**config.mk**
```make
export PLATFORM = asap7
export DESIGN_NAME = efp_to_decimal_flat
export DESIGN_NICKNAME = d
export VERILOG_FILES = /design/src/rtl/efp_to_decimal_if.sv /design/src/rtl/efp_to_decimal.sv /design/src/flat_wrapper.sv
export SDC_FILE = /design/constraint.sdc
export NUM_CORES = 1
export LEC_CHECK = 0
export ABC_AREA = 1
export BUFFER_PORTS_ARGS = -buffer_cell BUFx2_ASAP7_75t_R
export CORE_MARGIN = 1.5
export CORE_UTILIZATION = 40
export CORNER = TC
export CTS_CLUSTER_DIAMETER = 25
export DETAILED_ROUTE_END_ITERATION = 7
export PLACE_DENSITY_LB_ADDON = 0.12
export SYNTH_ARGS = -nofsm -noshare
export SYNTH_HDL_FRONTEND = slang
export SYNTH_SLANG_ARGS = --single-unit
```
**constraint.sdc**
```tcl
# times in ps, capacitances in fF
create_clock -name clk -period 759 [get_ports clk]
set_input_delay 151.8 -clock clk [delete_from_list [all_inputs] [get_ports clk]]
set_output_delay 151.8 -clock clk [all_outputs]
set_load 5 [all_outputs]
```
**src/rtl/efp_to_decimal_if.sv**
```systemverilog
// ---------------------------------------------------------------------------
// efp_to_decimal_if
//
// Handshake bundle between an EFP code producer, the decoder and the
// decimal-side consumer.
//
// Signals:
//   efp_in      [7:0]  EFP code, [7] sign, [6:0] table index
//   in_valid           efp_in valid
//   in_ready           decoder can accept a code
//   decimal_out [31:0] packed BCD result, [31:28] sign nibble
//   out_valid          decimal_out valid
//   out_ready          consumer accepts the result
//   busy               decoder is working on or holding a conversion
//
// Modports:
//   master  - the environment around the decoder (drives codes, accepts results)
//   slave   - the decoder itself
// ---------------------------------------------------------------------------
interface efp_to_decimal_if;
    logic [7:0]  efp_in;
    logic        in_valid;
    logic        in_ready;
    logic [31:0] decimal_out;
    logic        out_valid;
    logic        out_ready;
    logic        busy;

    modport master (
        output efp_in,
        output in_valid,
        output out_ready,
        input  in_ready,
        input  decimal_out,
        input  out_valid,
        input  busy
    );

    modport slave (
        input  efp_in,
        input  in_valid,
        input  out_ready,
        output in_ready,
        output decimal_out,
        output out_valid,
        output busy
    );
endinterface

```
**src/rtl/efp_to_decimal.sv**
```systemverilog
// ---------------------------------------------------------------------------
// efp_to_decimal
//
// Decodes an 8-bit EFP code into a 32-bit packed-BCD decimal word. The
// magnitude is the lower bound of the code's index in the 128-entry
// logarithmic table shared with the decimal-to-EFP encoder; the sign is
// placed in the top nibble as 4'h1 for negative codes.
//
// The table is eight steps per octave anchored at lut[56] = 10000, i.e.
// lut[i] = round(10000 * 2^((i-56)/8)), stored in BCD. It is built at
// elaboration time from exact decimal mantissas so no hand-typed constants
// can drift from the encoder's values.
//
// Ports:
//   clk    in   single clock, rising edge
//   rst_n  in   asynchronous active-low reset
//   bus    slave modport of efp_to_decimal_if (code in, BCD result out,
//          valid/ready on both sides, busy status)
//
// Flow: IDLE -> LOOKUP -> FORMAT -> HOLD -> IDLE. A code is accepted only in
// IDLE; the result stays on decimal_out after it has been consumed.
//
// Optional feature macro: EFP_EXACT_ZERO_EN
//   defined   - index 0 decodes to exact zero (0x00000000) for either sign
//   undefined - index 0 decodes to lut[0] like any other index
// ---------------------------------------------------------------------------
module efp_to_decimal (
    input  logic                    clk,
    input  logic                    rst_n,
    efp_to_decimal_if.slave         bus
);

    typedef enum logic [1:0] {
        IDLE   = 2'd0,
        LOOKUP = 2'd1,
        FORMAT = 2'd2,
        HOLD   = 2'd3
    } state_t;

    // Table entry i as packed BCD. Mantissas 2^(k/8) are scaled by 1e12 so
    // the rounding to an integer happens once, on exact integer arithmetic.
    function automatic logic [31:0] lutValue(input int idx);
        longint unsigned mant;
        longint unsigned num;
        longint unsigned den;
        longint unsigned bin;
        logic [31:0]     bcd;
        int              k;
        int              e;
        k = idx % 8;
        e = (idx / 8) - 7;
        case (k)
            0:       mant = 64'd1000000000000;
            1:       mant = 64'd1090507732665;
            2:       mant = 64'd1189207115003;
            3:       mant = 64'd1296839554651;
            4:       mant = 64'd1414213562373;
            5:       mant = 64'd1542210825408;
            6:       mant = 64'd1681792830507;
            default: mant = 64'd1834008086409;
        endcase
        if (e >= 0) begin
            num = mant << e;
            den = 64'd100000000;
        end else begin
            num = mant;
            den = 64'd100000000 << (-e);
        end
        bin = (num + (den / 2)) / den;
        bcd = '0;
        for (int d = 0; d < 8; d++) begin
            bcd[d*4 +: 4] = 4'(bin % 64'd10);
            bin           = bin / 64'd10;
        end
        return bcd;
    endfunction

    // ROM contents; the sign nibble of every entry is zero, so only the
    // 28 magnitude bits are kept.
    logic [27:0] lutRom [128];

    for (genvar g = 0; g < 128; g++) begin : gLut
        localparam logic [31:0] ENTRY = lutValue(g);
        assign lutRom[g] = ENTRY[27:0];
    end

    state_t      state_q;
    logic        sign_q;
    logic [6:0]  idx_q;
    logic [27:0] rom_q;
    logic [31:0] decimal_q;
    logic        valid_q;

    // Whole conversion sequence: latch the code, read the ROM one cycle
    // later, format into the output register, then hold until consumed.
    // Reset discards any conversion in flight and clears the outputs at once.
    always_ff @(posedge clk or negedge rst_n) begin
        if (!rst_n) begin
            state_q   <= IDLE;
            sign_q    <= 1'b0;
            idx_q     <= '0;
            rom_q     <= '0;
            decimal_q <= '0;
            valid_q   <= 1'b0;
        end else begin
            case (state_q)
                IDLE: begin
                    if (bus.in_valid) begin
                        sign_q  <= bus.efp_in[7];
                        idx_q   <= bus.efp_in[6:0];
                        state_q <= LOOKUP;
                    end
                end
                LOOKUP: begin
                    rom_q   <= lutRom[idx_q];
                    state_q <= FORMAT;
                end
                FORMAT: begin
`ifdef EFP_EXACT_ZERO_EN
                    // Index 0 stands for a true zero from the encoder, so
                    // the sign is dropped as well.
                    if (idx_q == 7'd0) begin
                        decimal_q <= '0;
                    end else begin
                        decimal_q <= {3'b000, sign_q, rom_q};
                    end
`else
                    decimal_q <= {3'b000, sign_q, rom_q};
`endif
                    valid_q <= 1'b1;
                    state_q <= HOLD;
                end
                HOLD: begin
                    // out_ready only matters here; decimal_q is left alone
                    // so the last result stays visible.
                    if (bus.out_ready) begin
                        valid_q <= 1'b0;
                        state_q <= IDLE;
                    end
                end
                default: begin
                    state_q <= IDLE;
                end
            endcase
        end
    end

    // Status outputs are pure decodes of the state register, so they never
    // glitch on input activity.
    assign bus.in_ready    = (state_q == IDLE);
    assign bus.busy        = (state_q != IDLE);
    assign bus.decimal_out = decimal_q;
    assign bus.out_valid   = valid_q;

endmodule

```
**src/flat_wrapper.sv**
```systemverilog
// flat-port wrapper written by rule: the top's interface ports become plain ports
module efp_to_decimal_flat 
  (clk, rst_n, bus_efp_in, bus_in_valid, bus_out_ready, bus_in_ready, bus_decimal_out, bus_out_valid, bus_busy);
  efp_to_decimal_if bus_i ();
  input  logic clk;
  input  logic rst_n;
  input wire logic [$bits(bus_i.efp_in)-1:0] bus_efp_in;
  input wire logic [$bits(bus_i.in_valid)-1:0] bus_in_valid;
  input wire logic [$bits(bus_i.out_ready)-1:0] bus_out_ready;
  output wire logic [$bits(bus_i.in_ready)-1:0] bus_in_ready;
  output wire logic [$bits(bus_i.decimal_out)-1:0] bus_decimal_out;
  output wire logic [$bits(bus_i.out_valid)-1:0] bus_out_valid;
  output wire logic [$bits(bus_i.busy)-1:0] bus_busy;
  assign bus_i.efp_in = bus_efp_in;
  assign bus_i.in_valid = bus_in_valid;
  assign bus_i.out_ready = bus_out_ready;
  assign bus_in_ready = bus_i.in_ready;
  assign bus_decimal_out = bus_i.decimal_out;
  assign bus_out_valid = bus_i.out_valid;
  assign bus_busy = bus_i.busy;
  efp_to_decimal u_core (.clk(clk), .rst_n(rst_n), .bus(bus_i));
endmodule
```
**asap7_excerpts/config.mk**
```make
# From asap7/config.mk (excerpt)
# A value set with ?= is a default, which the design's own settings replace.
export DONT_USE_CELLS          = *x1p*_ASAP7* *xp*_ASAP7*
export DONT_USE_CELLS          += SDF* ICG*
export PLACE_DENSITY ?= 0.60
export MIN_ROUTING_LAYER       ?= M2
export MIN_CLK_ROUTING_LAYER   ?= M4
export MAX_ROUTING_LAYER       ?= M7
```
**asap7_excerpts/tech.lef**
```lef
# From asap7/lef/asap7_tech_1x_201209.lef (excerpt)
LAYER M2
  TYPE ROUTING ;
  DIRECTION HORIZONTAL ;
  WIDTH 0.018 ;
  PITCH 0.045 0.036 ;
END M2
LAYER M3
  TYPE ROUTING ;
  DIRECTION VERTICAL ;
  PITCH 0.036 ;
  WIDTH 0.018 ;
END M3
LAYER M4
  TYPE ROUTING ;
  DIRECTION HORIZONTAL ;
  PITCH 0.048 ;
  WIDTH 0.024 ;
END M4
LAYER M5
  TYPE ROUTING ;
  DIRECTION VERTICAL ;
  PITCH 0.048 ;
  WIDTH 0.024 ;
END M5
LAYER M6
  TYPE ROUTING ;
  DIRECTION HORIZONTAL ;
  PITCH 0.064 ;
  WIDTH 0.032 ;
END M6
LAYER M7
  TYPE ROUTING ;
  DIRECTION VERTICAL ;
  PITCH 0.064 ;
  WIDTH 0.032 ;
  TYPE ROUTING ;
  DIRECTION VERTICAL ;
END M7
# From asap7/lef/asap7sc7p5t_28_R_1x_220121a.lef (excerpt)
SITE asap7sc7p5t
  CLASS CORE ;
  SIZE 0.054 BY 0.270 ;
END asap7sc7p5t
```
**asap7_excerpts/setRC.tcl**
```tcl
# From asap7/setRC.tcl (excerpt)
# Resistance in kohm and capacitance in fF, per um of wire. Final timing uses extracted values instead.
set_layer_rc -layer M2 -resistance 4.62311E-02 -capacitance 1.84542E-01
set_layer_rc -layer M3 -resistance 3.63251E-02 -capacitance 1.53955E-01
set_layer_rc -layer M4 -resistance 2.03083E-02 -capacitance 1.89434E-01
set_layer_rc -layer M5 -resistance 1.93005E-02 -capacitance 1.71593E-01
set_layer_rc -layer M6 -resistance 1.18619E-02 -capacitance 1.76146E-01
set_layer_rc -layer M7 -resistance 1.25311E-02 -capacitance 1.47030E-01
set_wire_rc -signal -resistance 3.23151E-02 -capacitance 1.73323E-01
set_wire_rc -clock -resistance 5.13971E-02 -capacitance 1.44549E-01
```
**asap7_excerpts/cells.lib**
```liberty
/* An excerpt, not the whole library; the values are those that the flow read. Cells: for some kinds
   of gate, the type with the most total area after synthesis of the first run. It also covers part
   of the worst setup path after layout of the first run. Some of that path's arcs have their delay
   table, with only the index points near the path's slews and loads. Further tables are examples,
   with their first few index points only. Units and nominal conditions, the same in each file, are
   given once. Everything else is left out. */
/* asap7/lib/NLDM/asap7sc7p5t_AO_RVT_TT_nldm_211120.lib.gz */
library (asap7sc7p5t_AO_RVT_TT_nldm_211120) {
  delay_model : table_lookup;
  capacitive_load_unit (1,ff);
  leakage_power_unit : "1pW";
  time_unit : "1ps";
  voltage_unit : "1V";
  input_threshold_pct_fall : 50;
  input_threshold_pct_rise : 50;
  nom_temperature : 25;
  nom_voltage : 0.7;
  output_threshold_pct_fall : 50;
  output_threshold_pct_rise : 50;
  slew_lower_threshold_pct_fall : 10;
  slew_lower_threshold_pct_rise : 10;
  slew_upper_threshold_pct_fall : 90;
  slew_upper_threshold_pct_rise : 90;
  operating_conditions (PVT_0P7V_25C) {
    process : 1;
    temperature : 25;
    voltage : 0.7;
  }
  lu_table_template (delay_template_7x7_x1) {
    variable_1 : input_net_transition;
    variable_2 : total_output_net_capacitance;
  }
  power_lut_template (power_template_7x7_x1) {
    variable_1 : input_transition_time;
    variable_2 : total_output_net_capacitance;
  }
  cell (AO21x1_ASAP7_75t_R) {
    area : 0.08748;
    leakage_power () {
      value : 121.333;
    }
    pin (Y) {
      direction : output;
      function : "(A1 * A2) + (B)";
      internal_power () {
        related_pin : "B";
        when : "(!A1 * !A2)";
        rise_power (power_template_7x7_x1) {
          index_1 ("5, 10");
          index_2 ("0.72, 1.44, 2.88");
          values ( \
            "0.101072, 0.105126, 0.108445", \
            "0.096912, 0.100737, 0.104178" \
          );
        }
      }
    }
    pin (A1) {
      direction : input;
      capacitance : 0.556025;
    }
    pin (A2) {
      direction : input;
      capacitance : 0.57002;
    }
    pin (B) {
      direction : input;
      capacitance : 0.570737;
    }
  }
  cell (AOI21x1_ASAP7_75t_R) {
    area : 0.11664;
    pin (Y) {
      direction : output;
      function : "(!A1 * !B) + (!A2 * !B)";
      timing () {
        related_pin : "A1";
        timing_sense : negative_unate;
        timing_type : combinational;
        cell_rise (delay_template_7x7_x1) {
          index_1 ("10, 20");
          index_2 ("0.36, 0.72");
          values ( \
            "9.4793, 11.0027", \
            "11.3523, 13.1862" \
          );
        }
      }
    }
    pin (A1) {
      direction : input;
      capacitance : 1.11252;
    }
    pin (A2) {
      direction : input;
      capacitance : 0.963289;
    }
    pin (B) {
      direction : input;
      capacitance : 1.13437;
    }
  }
}
/* asap7/lib/NLDM/asap7sc7p5t_INVBUF_RVT_TT_nldm_220122.lib.gz */
library (asap7sc7p5t_INVBUF_RVT_TT_nldm_211120) {
  lu_table_template (delay_template_7x7_x1) {
    variable_1 : input_net_transition;
    variable_2 : total_output_net_capacitance;
  }
  cell (BUFx3_ASAP7_75t_R) {
    area : 0.08748;
    pin (Y) {
      direction : output;
      function : "A";
      timing () {
        related_pin : "A";
        timing_sense : positive_unate;
        timing_type : combinational;
        cell_rise (delay_template_7x7_x1) {
          index_1 ("10, 20");
          index_2 ("11.52, 23.04, 46.08, 92.16");
          values ( \
            "31.6066, 46.9681, 77.5072, 138.462", \
            "34.7612, 50.1283, 80.6707, 141.619" \
          );
        }
      }
    }
    pin (A) {
      direction : input;
      capacitance : 0.62959;
    }
  }
  cell (INVx2_ASAP7_75t_R) {
    area : 0.05832;
    pin (Y) {
      direction : output;
      function : "!A";
      timing () {
        related_pin : "A";
        timing_sense : negative_unate;
        timing_type : combinational;
        cell_fall (delay_template_7x7_x1) {
          index_1 ("40, 80, 160");
          index_2 ("23.04, 46.08");
          values ( \
            "53.3924, 90.5851", \
            "67.9027, 104.956", \
            "91.71, 134.283" \
          );
        }
      }
    }
    pin (A) {
      direction : input;
      capacitance : 1.19281;
    }
  }
}
/* asap7/lib/NLDM/asap7sc7p5t_OA_RVT_TT_nldm_211120.lib.gz */
library (asap7sc7p5t_OA_RVT_TT_nldm_211120) {
  cell (OAI21x1_ASAP7_75t_R) {
    area : 0.11664;
    leakage_power () {
      value : 140.085;
    }
    pin (Y) {
      direction : output;
      function : "(!A1 * !A2) + (!B)";
    }
    pin (A1) {
      direction : input;
      capacitance : 1.1124;
    }
    pin (A2) {
      direction : input;
      capacitance : 0.952497;
    }
    pin (B) {
      direction : input;
      capacitance : 1.25069;
    }
  }
}
/* asap7/lib/NLDM/asap7sc7p5t_SEQ_RVT_TT_nldm_220123.lib */
library (asap7sc7p5t_SEQ_RVT_TT_nldm_220123) {
  lu_table_template (delay_template_7x7) {
    variable_1 : input_net_transition;
    variable_2 : total_output_net_capacitance;
  }
  power_lut_template (passive_power_template_7x1) {
    variable_1 : input_transition_time;
  }
  cell (DFFASRHQNx1_ASAP7_75t_R) {
    area : 0.37908;
    leakage_power () {
      value : 288.555;
    }
    pin (QN) {
      direction : output;
      function : "IQN";
      timing () {
        related_pin : "CLK";
        timing_sense : non_unate;
        timing_type : rising_edge;
        cell_rise (delay_template_7x7) {
          index_1 ("10, 20, 40");
          index_2 ("0.72, 1.44, 2.88");
          values ( \
            "53.0107, 58.1956, 66.7304", \
            "56.3661, 61.5683, 70.0939", \
            "61.9452, 67.1315, 75.668" \
          );
        }
      }
    }
    pin (CLK) {
      direction : input;
      capacitance : 0.462899;
      internal_power () {
        when : "(!D * !RESETN * !SETN * !QN)";
        rise_power (passive_power_template_7x1) {
          index_1 ("5, 10");
          values ( \
            "0.267014, 0.264108" \
          );
        }
      }
    }
    pin (D) {
      direction : input;
      capacitance : 0.561679;
    }
    pin (RESETN) {
      direction : input;
      capacitance : 0.73979;
    }
    pin (SETN) {
      direction : input;
      capacitance : 1.07945;
    }
    ff (IQN,IQNN) {
      clear : "!SETN";
      clocked_on : "CLK";
      next_state : "!D";
      preset : "!RESETN";
    }
  }
}
/* asap7/lib/NLDM/asap7sc7p5t_SIMPLE_RVT_TT_nldm_211120.lib.gz */
library (asap7sc7p5t_SIMPLE_RVT_TT_nldm_211120) {
  lu_table_template (delay_template_7x7_x1) {
    variable_1 : input_net_transition;
    variable_2 : total_output_net_capacitance;
  }
  cell (AND3x1_ASAP7_75t_R) {
    area : 0.08748;
    pin (Y) {
      direction : output;
      function : "(A * B * C)";
      timing () {
        related_pin : "C";
        timing_sense : positive_unate;
        timing_type : combinational;
        cell_fall (delay_template_7x7_x1) {
          index_1 ("10, 20");
          index_2 ("0.72, 1.44");
          values ( \
            "17.0598, 19.7513", \
            "20.4921, 23.1757" \
          );
        }
      }
    }
    pin (A) {
      direction : input;
      capacitance : 0.589755;
    }
    pin (B) {
      direction : input;
      capacitance : 0.553015;
    }
    pin (C) {
      direction : input;
      capacitance : 0.55229;
    }
  }
  cell (NAND2x1_ASAP7_75t_R) {
    area : 0.08748;
    leakage_power () {
      value : 91.2355;
    }
    pin (Y) {
      direction : output;
      function : "(!A) + (!B)";
    }
    pin (A) {
      direction : input;
      capacitance : 0.990183;
    }
    pin (B) {
      direction : input;
      capacitance : 0.990331;
    }
  }
  cell (NOR2x1_ASAP7_75t_R) {
    area : 0.08748;
    leakage_power () {
      value : 82.0628;
    }
    pin (Y) {
      direction : output;
      function : "(!A * !B)";
      timing () {
        related_pin : "B";
        timing_sense : negative_unate;
        timing_type : combinational;
        cell_rise (delay_template_7x7_x1) {
          index_1 ("80, 160, 320");
          index_2 ("1.44, 2.88, 5.76");
          values ( \
            "26.358, 36.3008, 51.8688", \
            "33.8815, 47.4124, 68.0857", \
            "43.0836, 61.2083, 89.1961" \
          );
        }
      }
    }
    pin (A) {
      direction : input;
      capacitance : 1.00136;
    }
    pin (B) {
      direction : input;
      capacitance : 1.01718;
    }
  }
  cell (OR3x1_ASAP7_75t_R) {
    area : 0.08748;
    pin (Y) {
      direction : output;
      function : "(A) + (B) + (C)";
      timing () {
        related_pin : "A";
        timing_sense : positive_unate;
        timing_type : combinational;
        cell_fall (delay_template_7x7_x1) {
          index_1 ("5, 10");
          index_2 ("0.72, 1.44");
          values ( \
            "25.7458, 29.3404", \
            "26.7856, 30.3813" \
          );
        }
      }
    }
    pin (A) {
      direction : input;
      capacitance : 0.591509;
    }
    pin (B) {
      direction : input;
      capacitance : 0.553062;
    }
    pin (C) {
      direction : input;
      capacitance : 0.553348;
    }
  }
}
```
Cells and area after synthesis of the first run, for the excerpt's cell types
Instances and area: DFFASRHQNx1 (count 66, total area 25.019 µm²); AO21x1 (count 96, total area 8.398 µm²); NOR2x1 (count 88, total area 7.698 µm²); OAI21x1 (count 55, total area 6.415 µm²); AOI21x1 (count 54, total area 6.299 µm²); NAND2x1 (count 56, total area 4.899 µm²); AND3x1 (count 37, total area 3.237 µm²); OR3x1 (count 18, total area 1.575 µm²); BUFx3 (count 8, total area 0.700 µm²); INVx2 (count 9, total area 0.525 µm²); types not in the excerpt (31) (count 266, total area 24.159 µm²); total (count 753, total area 88.923 µm²).

Slew, load and delay along the final worst setup path of the first run
Extracted parasitics: loads include the wires, and delays are computed at the effective capacitance, not at the whole load.

Path type: register -> register. Launch clock arrival: 65.6 ps.

Arcs: DFFASRHQNx1 (arc CLK to QN, transitions rise to rise, input wire delay 0.0 ps, slew at the input 23.3 ps, fanout 1, output load 0.68 fF, cell delay 57.0 ps, arrival at the output 122.6 ps); BUFx3 (arc A to Y, transitions rise to rise, input wire delay 0.0 ps, slew at the input 18.3 ps, fanout 47, output load 45.37 fF, cell delay 65.6 ps, arrival at the output 188.2 ps); INVx2 (arc A to Y, transitions rise to fall, input wire delay 10.4 ps, slew at the input 156.5 ps, fanout 40, output load 38.97 fF, cell delay 111.9 ps, arrival at the output 310.6 ps); NOR2x1 (arc B to Y, transitions fall to rise, input wire delay 16.5 ps, slew at the input 181.4 ps, fanout 5, output load 3.91 fF, cell delay 56.9 ps, arrival at the output 383.9 ps); INVx1 (arc A to Y, transitions rise to fall, input wire delay 0.2 ps, slew at the input 75.8 ps, fanout 4, output load 3.11 fF, cell delay 33.3 ps, arrival at the output 417.4 ps); AND2x2 (arc B to Y, transitions fall to fall, input wire delay 0.2 ps, slew at the input 38.7 ps, fanout 1, output load 0.66 fF, cell delay 28.7 ps, arrival at the output 446.3 ps); OR3x1 (arc A to Y, transitions fall to fall, input wire delay 0.1 ps, slew at the input 9.9 ps, fanout 1, output load 0.80 fF, cell delay 27.1 ps, arrival at the output 473.5 ps); AND3x1 (arc C to Y, transitions fall to fall, input wire delay 0.1 ps, slew at the input 13.1 ps, fanout 1, output load 1.24 fF, cell delay 20.0 ps, arrival at the output 493.6 ps); AOI21x1 (arc A1 to Y, transitions fall to rise, input wire delay 0.1 ps, slew at the input 11.9 ps, fanout 1, output load 0.62 fF, cell delay 11.0 ps, arrival at the output 504.6 ps).

Arrival: 504.7 ps. Required time: 805.6 ps. Slack: 300.9 ps.

==> metrics.yaml, run 1 <==
post_dp_cell_area_um2: 94.3
clock_tree.buffer_depth: 2
ir_worst_vdd_uv: 2910
syn2layout_area_growth_pct: 8.02
nets: 848
cts_resized: 0
rows: 54
gp_congestion: 0.629
p_int_uw: 474
yosys_warnings: 1
vias: 7253
cts_tree: "done"
p_leak_nw: 66.2
grt_first_pass_wirelength_um: 3750
p_per_area_nw_per_um2: 11300
drcViolationCount: 0
wl_per_cell_um: 2.68
antenna_cells: 0
min-delay-path-class: "flip-flop to flip-flop"
drive_gt1_frac: 0.218
rsz0062_at_grt: "no"
grt_pass1_vias: 6298
initial_core_util: 0.411
grtUsagem4: 0.0365
worst_pin_slew_ps: 279
firstDrtPassIters: 4
maxSlewViolCount: 0
start_kind: "flip-flop"
synth.distinct_cells: 41
syn_area_um2: 88.9
yosys_register_bits: 66
ys_seq_area_frac: 0.281
seq_power_share: 0.177
path_clk_slew_ps: 24
hpwl_um: 1890
fin_tns_setup_ps: 0
grt_start_max_net_pins: 67
timing.critical_path.from: "u_core.idx_q[4]"
critical-path-slowest-cell: "INVx2"
nFillCells: 1157
design_area_um2: 96.1
instances_no_fill: 949
maxCapViolations: 0
io_buffers: 42
switchingPower_uw: 612
worstPathCellList: "BUFx3, INVx2, NOR2x1, INVx1, AND2x2, OR3x1, AND3x1, AOI21x1"
skew_ps: 5.33
fmax_mhz: 2180
die_w_um: 17.9
gr-total-overflow: 0
vias_per_cell: 7.64
numCtsBuffers: 9
hold_viol_final: 0
drt.antenna.violating_nets: 0
io_pins: 47
fin_crit_ps: 458
hp-start: "u_core.rom_q[22]"
clkPwrFrac: 0.071
cp.required_ps: 806
arrival_ps: 505
post-cts-setup-buffers: 0
criticalPathCategory: "flip-flop to flip-flop"
pre_cts_slack_ps: 326
fin_crit_sh: 0.604
status: "finished clean"
max_stage_delay_ps: 112
gr-usage-m2: 0.219
critPathMaxFanout: 47
track_usage: 0.0945
sw_frac_of_total: 0.564
grt_use_m3: 0.182
die_area_um2: 321
finalPower_mw: 1.09
root_buffer: "BUFx4"
top_usage_layer: "M2"
detail_route.wirelength_um: 2550
setup_viol: 0
drt-initial-drc-count: 135
syn_avg_cell_area_um2: 0.118
r2r-start: "u_core.idx_q[4]"
fp.dieH_um: 17.9
power_frac_comb: 0.752
clkSinkCount: 66
syn_inst: 753
placed_cells: 933
layout_setup_ws_ps: 301
slew-limit-headroom: 0.128
core-area_um2: 217
htreeDepth: 3
ctsHoldBuffers: 0
cp-end-kind: "flip-flop"
worstSkewPairLatency_ps: 67
==> path summary, 6_finish.rpt <==
check	cells after the start	to	slack, ps
worst min register to register	1	u_core.rom_q[22]	60
worst max-delay path	8	u_core.rom_q[9]	301
worst max register to register	8	u_core.rom_q[9]	301
worst min-delay path	1	u_core.rom_q[22]	60
min in group asynchronous	2	u_core.bus.decimal_out[28]	110
max in group asynchronous	2	u_core.bus.decimal_out[4]	561
==> placed cells by master (no fill, tap or decap), types with 2 or more instances in the layout <==
cell type and count:
OA211x2 4, AND2x2 38, OAI22x1 2, NAND2x2 13, INVx2 10, NOR2x2 9, AND3x1 37, DFFASRHQNx1 66
BUFx4 9, BUFx2 42, TIEHIx1 66, OA21x2 33, OAI21x1 55, NOR3x1 3, INVx3 4, NOR2x1 88
TIELOx1 4, AND4x1 3, OR3x1 18, AO32x1 6, AOI21x1 54, INVx4 2, AO21x1 96, OR4x1 3
INVx1 81, AOI22x1 6, AOI211x1 4, NAND3x1 6, AND2x4 2, BUFx3 10, NAND2x1 56
==> stage by stage <==
step                utilization  hold slack, ps
floorplan                     -            58.0
global placement          0.436            61.1
detailed placement        0.436            61.2
CTS                       0.444            60.5
global route              0.444            61.2
finish                    0.444            59.9
==> critical path: cells and delay by family, from the launching register on <==
kind	cells	cell delay, ps
AOI/OAI and AO/OA	1	11
and+or+nand+nor	4	133
buffers and inverters	3	211
DFF	1	57
==> power groups by stage <==
stage | clock (mW) | sequential (mW) | combinational [mW]
floorplan | 0 | 0.183 | 0.713
global placement | 0 | 0.195 | 0.804
detailed placement | 0 | 0.195 | 0.800
CTS | 0.0789 | 0.192 | 0.802
global route | 0.0823 | 0.195 | 0.838
finish | 0.0766 | 0.192 | 0.816
==> cells in the mapped netlist <==
library cell  instances  area, um^2
AO221x1               1       0.146
TIEHIx1               1      0.0437
OR4x1                 3       0.306
AND2x4                2       0.292
OR3x1                18        1.57
BUFx6f                2       0.292
AOI22x1               6       0.875
NOR2x1               88        7.70
INVx2                 9       0.525
BUFx2                30        2.19
INVx8                 1       0.146
AO21x1               96        8.40
BUFx4f                3       0.350
OA211x2               4       0.467
AO21x2                1       0.102
NAND3x1               6       0.962
BUFx3                 8       0.700
XOR2x1                1       0.175
OA21x2               33        3.37
NOR3x1                3       0.481
NAND2x1              56        4.90
BUFx4                 1       0.102
AO32x1                6       0.700
AND4x1                3       0.306
INVx1                82        3.59
NAND2x2              13        1.90
NOR2x2                9        1.31
OAI22x1               2       0.292
AOI211x1              4       0.700
AND2x2               38        3.32
AND3x1               37        3.24
AO22x1                1       0.131
BUFx12f               4        1.05
AOI21x1              54        6.30
INVx5                 1       0.102
DFFASRHQNx1          66        25.0
OAI21x1              55        6.42
AND5x1                1       0.117
XOR2x2                1       0.160
INVx3                 2       0.146
TIELOx1               1      0.0437
==> logic make-up after synthesis <==
| group | Yosys count | share of synthesized area |
|---|---|---|
| AO/OA/AOI/OAI | 263 | 0.314 |
| XOR/XNOR | 2 | 0.00377 |
| buffers and inverters | 143 | 0.103 |
| flip-flops | 66 | 0.281 |
| other | 2 | 0.000984 |
| AND/OR/NAND/NOR | 277 | 0.297 |
==> registers in the layout, summed over array words and instances (netlist names) <==
| signal | cells |
|---|---|
| u_core.state_q | 2 |
| u_core.sign_q | 1 |
| u_core.bus.decimal_out | 28 |
| u_core.rom_q | 27 |
| u_core.bus.out_valid | 1 |
| u_core.idx_q | 7 |
==> layer usage <==
| layer | part of all wire | wire, um | up-vias |
|---|---|---|---|
| M1 | - | - | 2584 |
| M2 | 0.36 | 917 | 3910 |
| M3 | 0.47 | 1200 | 661 |
| M4 | 0.13 | 337 | 98 |
| M5 | 0.034 | 87 | 0 |
| M6 | 0 | 0 | 0 |
| M7 | 0 | 0 | - |
==> final cells by class <==
type | count | area (um^2) | share of cell area
clock buffers | 11 | 1.30 | 0.0135
clock inverters | 5 | 0.437 | 0.00455
inverters | 95 | 4.52 | 0.0471
multi-input cells | 542 | 54.6 | 0.569
flip-flops and latches | 66 | 25.0 | 0.260
well taps | 108 | 3.15 | 0.0328
tie cells | 70 | 3.06 | 0.0319
repair buffers | 52 | 3.94 | 0.0410
(Power assumes the default switching activity.)
==> run 2: changes to the inputs <==
ABC_AREA = 0   (was 1)
clock period = 407 ps   (was 759 ps; I/O delays follow)
==> run 2 against run 1 <==
Against the previous run: register-to-register slack lost 270 ps; final cell count shrank 1.2%; via count grew 12%; area after synthesis grew 1.8%.
==> metrics.yaml, run 2 <==
status: "finished clean"
io_buffers: 42  # unchanged
pre_cts_slack_ps: 60.9  # -265 ps
p_per_area_nw_per_um2: 23200  # +110%
die_area_um2: 326  # +1.5%
p_leak_nw: 69.2  # +4.6%
synth_comb_area_leader: "compound AO/OA/AOI/OAI gates"
die_w_um: 18.0  # +0.76%
wl_per_cell_um: 2.90  # +8.2%
gr-usage-m2: 0.236  # +0.0171
largest_register_ffs: 28  # unchanged
min-delay-path-class: "input pin to flip-flop"
critPathMaxFanout: 54  # +15%
synth.most_common_cell: "AO21x1"
setup_viol: 0  # unchanged
grt_start_max_net_pins: 76  # +13%
maxCapViolations: 0  # unchanged
vias_per_cell: 8.64  # +13%
ys_seq_area_frac: 0.276  # -0.00507
grt_pass1_vias: 6645  # +5.5%
detail_route.wirelength_um: 2720  # +7.0%
grt_first_pass_wirelength_um: 4010  # +6.9%
io_pins: 47  # unchanged
nets: 835  # -1.5%
path_clk_slew_ps: 26  # +2 ps
root_buffer: "BUFx4"
rows: 55  # +1.9%
rsz0062_at_grt: "no"
syn_inst: 760  # +0.93%
criticalPathCategory: "flip-flop to flip-flop"
design_area_um2: 98.3  # +2.3%
placed_cells: 922  # -1.2%
antenna_cells: 0  # unchanged
cts_tree: "done"
synthTopCellsByArea: "DFFASRHQNx1 28%, OA21x2 8.3%, AO21x1 8.3%"
ir_worst_vdd_uv: 4900  # +68%
synth-compound-area-share: 0.352  # +0.0381
worst_pin_slew_ps: 164  # -115 ps
start_kind: "flip-flop"
synth_xor_area_frac: 0.0161  # +0.0123
cp-end-kind: "flip-flop"
top_usage_layer: "M2"
cts_resized: 0  # unchanged
drt.antenna.violating_nets: 0  # unchanged
yosys_warnings: 1  # unchanged
syn2layout_area_growth_pct: 8.52
fp.dieH_um: 18.0  # +0.76%
synthArstFlopShare: 1.00  # unchanged
drive_gt1_frac: 0.312  # +0.0940
syn_area_um2: 90.6  # +1.8%
synth-adder-area-share: 0.00145  # +0.00145
core-area_um2: 223  # +3.0%
worstSkewPairLatency_ps: 66  # about the same
synthSimpleGateAreaFrac: 0.251  # -0.0454
synth_flop_cell: "DFFASRHQNx1"
instances_no_fill: 938  # -1.2%
vias: 8101  # +12%
layout_commonest_cell: "AO21x1"
syn_avg_cell_area_um2: 0.119  # +0.90%
cp.required_ps: 465  # -341 ps
htreeDepth: 3  # unchanged
synth.distinct_cells: 40  # -2.4%
arrival_ps: 433  # -72 ps
grt_use_m3: 0.189  # +0.00653
layout_setup_ws_ps: 32.0  # -269 ps
slew-limit-headroom: 0.488  # +0.359
post_dp_cell_area_um2: 96.2  # +2.0%
hold_viol_final: 0  # unchanged
numCtsBuffers: 9  # unchanged
post-cts-setup-buffers: 0  # unchanged
drt-initial-drc-count: 268  # +99%
skew_ps: 5.48  # +0.145 ps
synth_top_cell_by_area: "DFFASRHQNx1"
most-common-layout-cells: "86 x AO21x1, 74 x OA21x2, 66 x NAND2x1, 66 x DFFASRHQNx1, 66 x TIEHIx1"
hpwl_um: 1910  # +1.5%
maxSlewViolCount: 0  # unchanged
clkSinkCount: 66  # unchanged
fmax_mhz: 2670  # +22%
drcViolationCount: 0  # unchanged
gr-total-overflow: 0  # unchanged
yosys_register_bits: 66  # unchanged
ctsHoldBuffers: 0  # unchanged
synth.top_cell.area_share: 0.276  # -0.00507
clock_tree.buffer_depth: 2  # unchanged
initial_core_util: 0.406  # -0.00449
firstDrtPassIters: 4  # unchanged
fin_crit_sh: 0.921  # +0.318
track_usage: 0.0981  # +0.00361
gp_congestion: 0.639  # +1.6%
fin_tns_setup_ps: 0  # unchanged
grtUsagem4: 0.0280  # -0.00856
fin_crit_ps: 375  # -83.1 ps
synthTopCellsByCount: "86 x AO21x1, 74 x OA21x2, 71 x BUFx2"
## run 2: changes by cell type in the layout (fill, tap and decap cells not counted), sizes merged, moves of 14 or more
| cell | before | now |
|---|---|---|
| NOR2 | 97 | 31 |
| INV | 100 | 54 |
| AOI21 | 54 | 12 |
| OA21 | 33 | 74 |
| OAI21 | 55 | 19 |
| OR3 | 18 | 47 |
| OA211 | 4 | 31 |
| AO221 | 1 | 24 |
| BUF | 63 | 85 |
| OR4 | 3 | 17 |
## run 2: cells by family after synthesis
kind of cell | Yosys count
flip-flops | 66
other | 2
AND/OR/NAND/NOR | 253
adder cells (fa/ha/maj) | 1
buffers and inverters | 139
XOR/XNOR | 9
AO/OA/AOI/OAI | 290
## run 2: per-layer routing
layer,wire (um),vias to the layer above
M2,999,4456
M5,106,0
M3,1290,764
M4,333,102
M1,-,2779
M6,0,0
M7,0,-
## run 2: cell type report
type	count	area [um^2]
fillers	1154	125
multi-input cells	553	56.2
flip-flops and latches	66	25.0
repair buffers	72	6.44
well taps	110	3.21
tie cells	70	3.06
inverters	51	2.27
clock buffers	13	1.74
clock inverters	3	0.306
## run 2: path summary, 6_finish.rpt
| kind | end | cells after the start | start | slack, ps |
|---|---|---|---|---|
| max in group asynchronous | u_core.rom_q[24] | 2 | rst_n | 262 |
| max | u_core.rom_q[18] | 7 | u_core.idx_q[0] | 32 |
| min reg2reg | u_core.rom_q[0] | 1 | u_core.rom_q[0] | 59 |
| min in group asynchronous | u_core.bus.decimal_out[16] | 1 | rst_n | 37 |
| max reg2reg | u_core.rom_q[18] | 7 | u_core.idx_q[0] | 32 |
| min | u_core.idx_q[1] | 2 | bus_efp_in[1] | 33 |
## run 2: per-stage QoR
step | utilization | power, mW | hold slack, ps
after global placement | 0.432 | 2.09 | 59.1
after floorplan | - | 1.86 | 57.3
final | 0.441 | 2.28 | 32.6
after global routing | 0.441 | 2.34 | 28.5
after CTS | 0.441 | 2.25 | 31.2
after detailed placement | 0.432 | 2.09 | 59.6
## run 2: critical path, stage by stage, from the launching register on
cell and delay [ps]:
DFFASRHQNx1 66, BUFx6f 44, NOR2x1 70, NAND2x1 50, NOR2x1 17, OR3x1 30
AO221x1 30, OA211x2 36
## run 2: report_power, final
part,switching [mW],leakage (nW),total (mW),internal [mW]
Clock,0.0775,2.69,0.163,0.0852
Sequential,0.0606,11.6,0.387,0.326
Combinational,0.996,55.0,1.73,0.735
==> run 3: changes to the inputs <==
ABC_AREA = 1   (was 0)
==> run 3 against run 2 <==
Against the previous run: non-clock buffer count fell by 10; wire length fell by 4.5%; clock-buffer cell count fell by 4; flip-flop and latch count did not move.
==> metrics.yaml, run 3 (synthesized netlist as in run 1, its figures left out) <==
status: "finished clean"
hpwl_um: 2000  # +4.4%
wl_m3_um: 1250  # -3.0%
grt_start_max_net_pins: 47  # -38%
rows: 54  # -1.8%
p_int_uw: 882  # -23%
drive_gt1_frac: 0.226  # -0.0857
fin_crit_sh: 0.900  # -0.0211
critPathMaxFanout: 18  # -67%
clock_tree.buffer_depth: 2  # unchanged
drt-initial-drc-count: 161  # -40%
largest_register_ffs: 28  # unchanged
worstSkewPairLatency_ps: 66  # about the same
setup_viol: 0  # unchanged
p_per_area_nw_per_um2: 20900  # -9.9%
switchingPower_mw: 1.15  # +1.2%
clkPwrFrac: 0.061  # -0.010
criticalPathCategory: "flip-flop to flip-flop"
syn2layout_area_growth_pct: 9.20
p_leak_nw: 67.9  # -2.0%
detail_route.wirelength_um: 2600  # -4.5%
timing.critical_path.from: "u_core.idx_q[2]"
maxSlewViolCount: 0  # unchanged
rsz0062_at_grt: "no"
sw_frac_of_total: 0.565  # +0.0682
root_buffer: "BUFx4"
wl_m4_um: 381  # +14%
vias: 7266  # -10%
m2Wirelength_um: 905  # -9.4%
nets: 858  # +2.8%
worstPathCellList: "NAND2x2, INVx2, NOR2x2, NAND2x2, NAND2x1, AO21x1, AOI22x1, NAND2x1"
min-delay-path-class: "input pin to asynchronous set/reset pin"
cp-end-kind: "flip-flop"
most-common-layout-cells: "96 x AO21x1, 88 x NOR2x1, 81 x INVx1"
crit_end: "u_core.rom_q[13]"
power_frac_comb: 0.765  # +0.006
cp.required_ps: 453  # -12 ps
cts_resized: 0  # unchanged
critical-path-slowest-cell: "DFFASRHQNx1"
worst-r2r-cell-count: 8  # +1
skew_ps: 4.92  # -0.563 ps
ctsHoldBuffers: 0  # unchanged
arrival_ps: 413  # -20 ps
fp.dieH_um: 17.9  # -0.75%
max_stage_delay_ps: 109  # +39 ps
cts_tree: "done"
post-cts-setup-buffers: 0  # unchanged
gr-total-overflow: 0  # unchanged
path_clk_slew_ps: 24  # -2 ps
initial_core_util: 0.411  # +0.00449
slew-limit-headroom: 0.607  # +0.120
maxCapViolations: 0  # unchanged
antenna_cells: 0  # unchanged
grt_first_pass_wirelength_um: 3840  # -4.2%
core-area_um2: 217  # -2.9%
worst_pin_slew_ps: 126  # -38.3 ps
drcViolationCount: 0  # unchanged
fin_crit_ps: 366  # -8.58 ps
io_pins: 47  # unchanged
regToRegSetupSlack_ps: 41  # +9 ps
vias_per_cell: 7.58  # -12%
fin_tns_setup_ps: 0  # unchanged
seq_power_share: 0.173  # +0.003
clkSinkCount: 66  # unchanged
gp_congestion: 0.673  # +5.2%
fmax_mhz: 2730  # +2.3%
track_usage: 0.0969  # -0.00114
firstDrtPassIters: 6  # +2
timing.rr.end: "u_core.rom_q[13]"
grt_pass1_vias: 6480  # -2.5%
hold_slack_ps: 26.3  # -6.26 ps
ir_worst_vdd_uv: 5010  # +2.3%
numCtsBuffers: 9  # unchanged
start_kind: "flip-flop"
die_w_um: 17.9  # -0.75%
drt.antenna.violating_nets: 0  # unchanged
hold_viol_final: 0  # unchanged
r2r-start: "u_core.idx_q[2]"
layout_commonest_cell: "AO21x1"
wl_per_cell_um: 2.72  # -6.5%
htreeDepth: 3  # unchanged
io_buffers: 42  # unchanged
die_area_um2: 321  # -1.5%
finalPower_mw: 2.03  # -11%
-- run 3: cell types whose count changed in the layout (fill, tap and decap cells not counted), sizes merged, moves of 29 or more --
cell and change:
NOR2 +66, INV +47, AOI21 +42, OA21 -41, OAI21 +36, OR3 -29
-- run 3: metrics by stage --
step	util	cell area (um^2)	setup WS [ps]	std cells
5_1_grt	0.448	97.1	39.4	958
3_3_place_gp	0.442	95.7	59.5	943
4_1_cts	0.448	97.1	52.1	958
6_report	0.448	97.1	40.6	958
3_5_place_dp	0.442	95.7	54.3	943
2_1_floorplan	-	91.9	120	821
-- run 3: layout make-up --
class	instances	area, um^2
Clock buffer	9	0.919
Timing Repair Buffer	62	5.28
Tap cell	108	3.15
Fill cell	1222	119
Tie cell	70	3.06
Multi-Input combinational cell	542	54.6
Inverter	95	4.52
Sequential cell	66	25.0
Clock inverter	6	0.525
-- run 3: worst max-delay path, delay by kind of cell, from the launching register on --
| kind | cells | cell delay [ps] |
|---|---|---|
| compound gates | 2 | 41 |
| buf+inv | 1 | 29 |
| flops | 1 | 109 |
| simple gates | 5 | 159 |
-- run 3: routing by layer --
layer | global-route usage | up-vias | share of wire
M7 | 0 | - | 0
M3 | 0.190 | 629 | 0.48
M1 | - | 2603 | -
M2 | 0.222 | 3955 | 0.35
M5 | 0.0206 | 2 | 0.025
M6 | 0 | 0 | 0
M4 | 0.0405 | 77 | 0.15
-- run 3: worst min path at each step --
stage	cells after the start	to	slack, ps
3_5_place_dp	1	u_core.rom_q[22]	62
3_3_place_gp	1	u_core.rom_q[22]	60
2_1_floorplan	1	u_core.rom_q[22]	58
6_report	1	u_core.idx_q[4]	26
5_1_grt	1	u_core.idx_q[4]	25
4_1_cts	1	u_core.idx_q[4]	28
-- run 3: power groups by stage --
stage | Sequential (mW) | Clock, mW | Combinational (mW)
4_1_cts | 0.353 | 0.127 | 1.53
3_5_place_dp | 0.359 | 0 | 1.53
5_1_grt | 0.358 | 0.134 | 1.60
3_3_place_gp | 0.357 | 0 | 1.54
2_1_floorplan | 0.342 | 0 | 1.33
6_report | 0.351 | 0.125 | 1.55
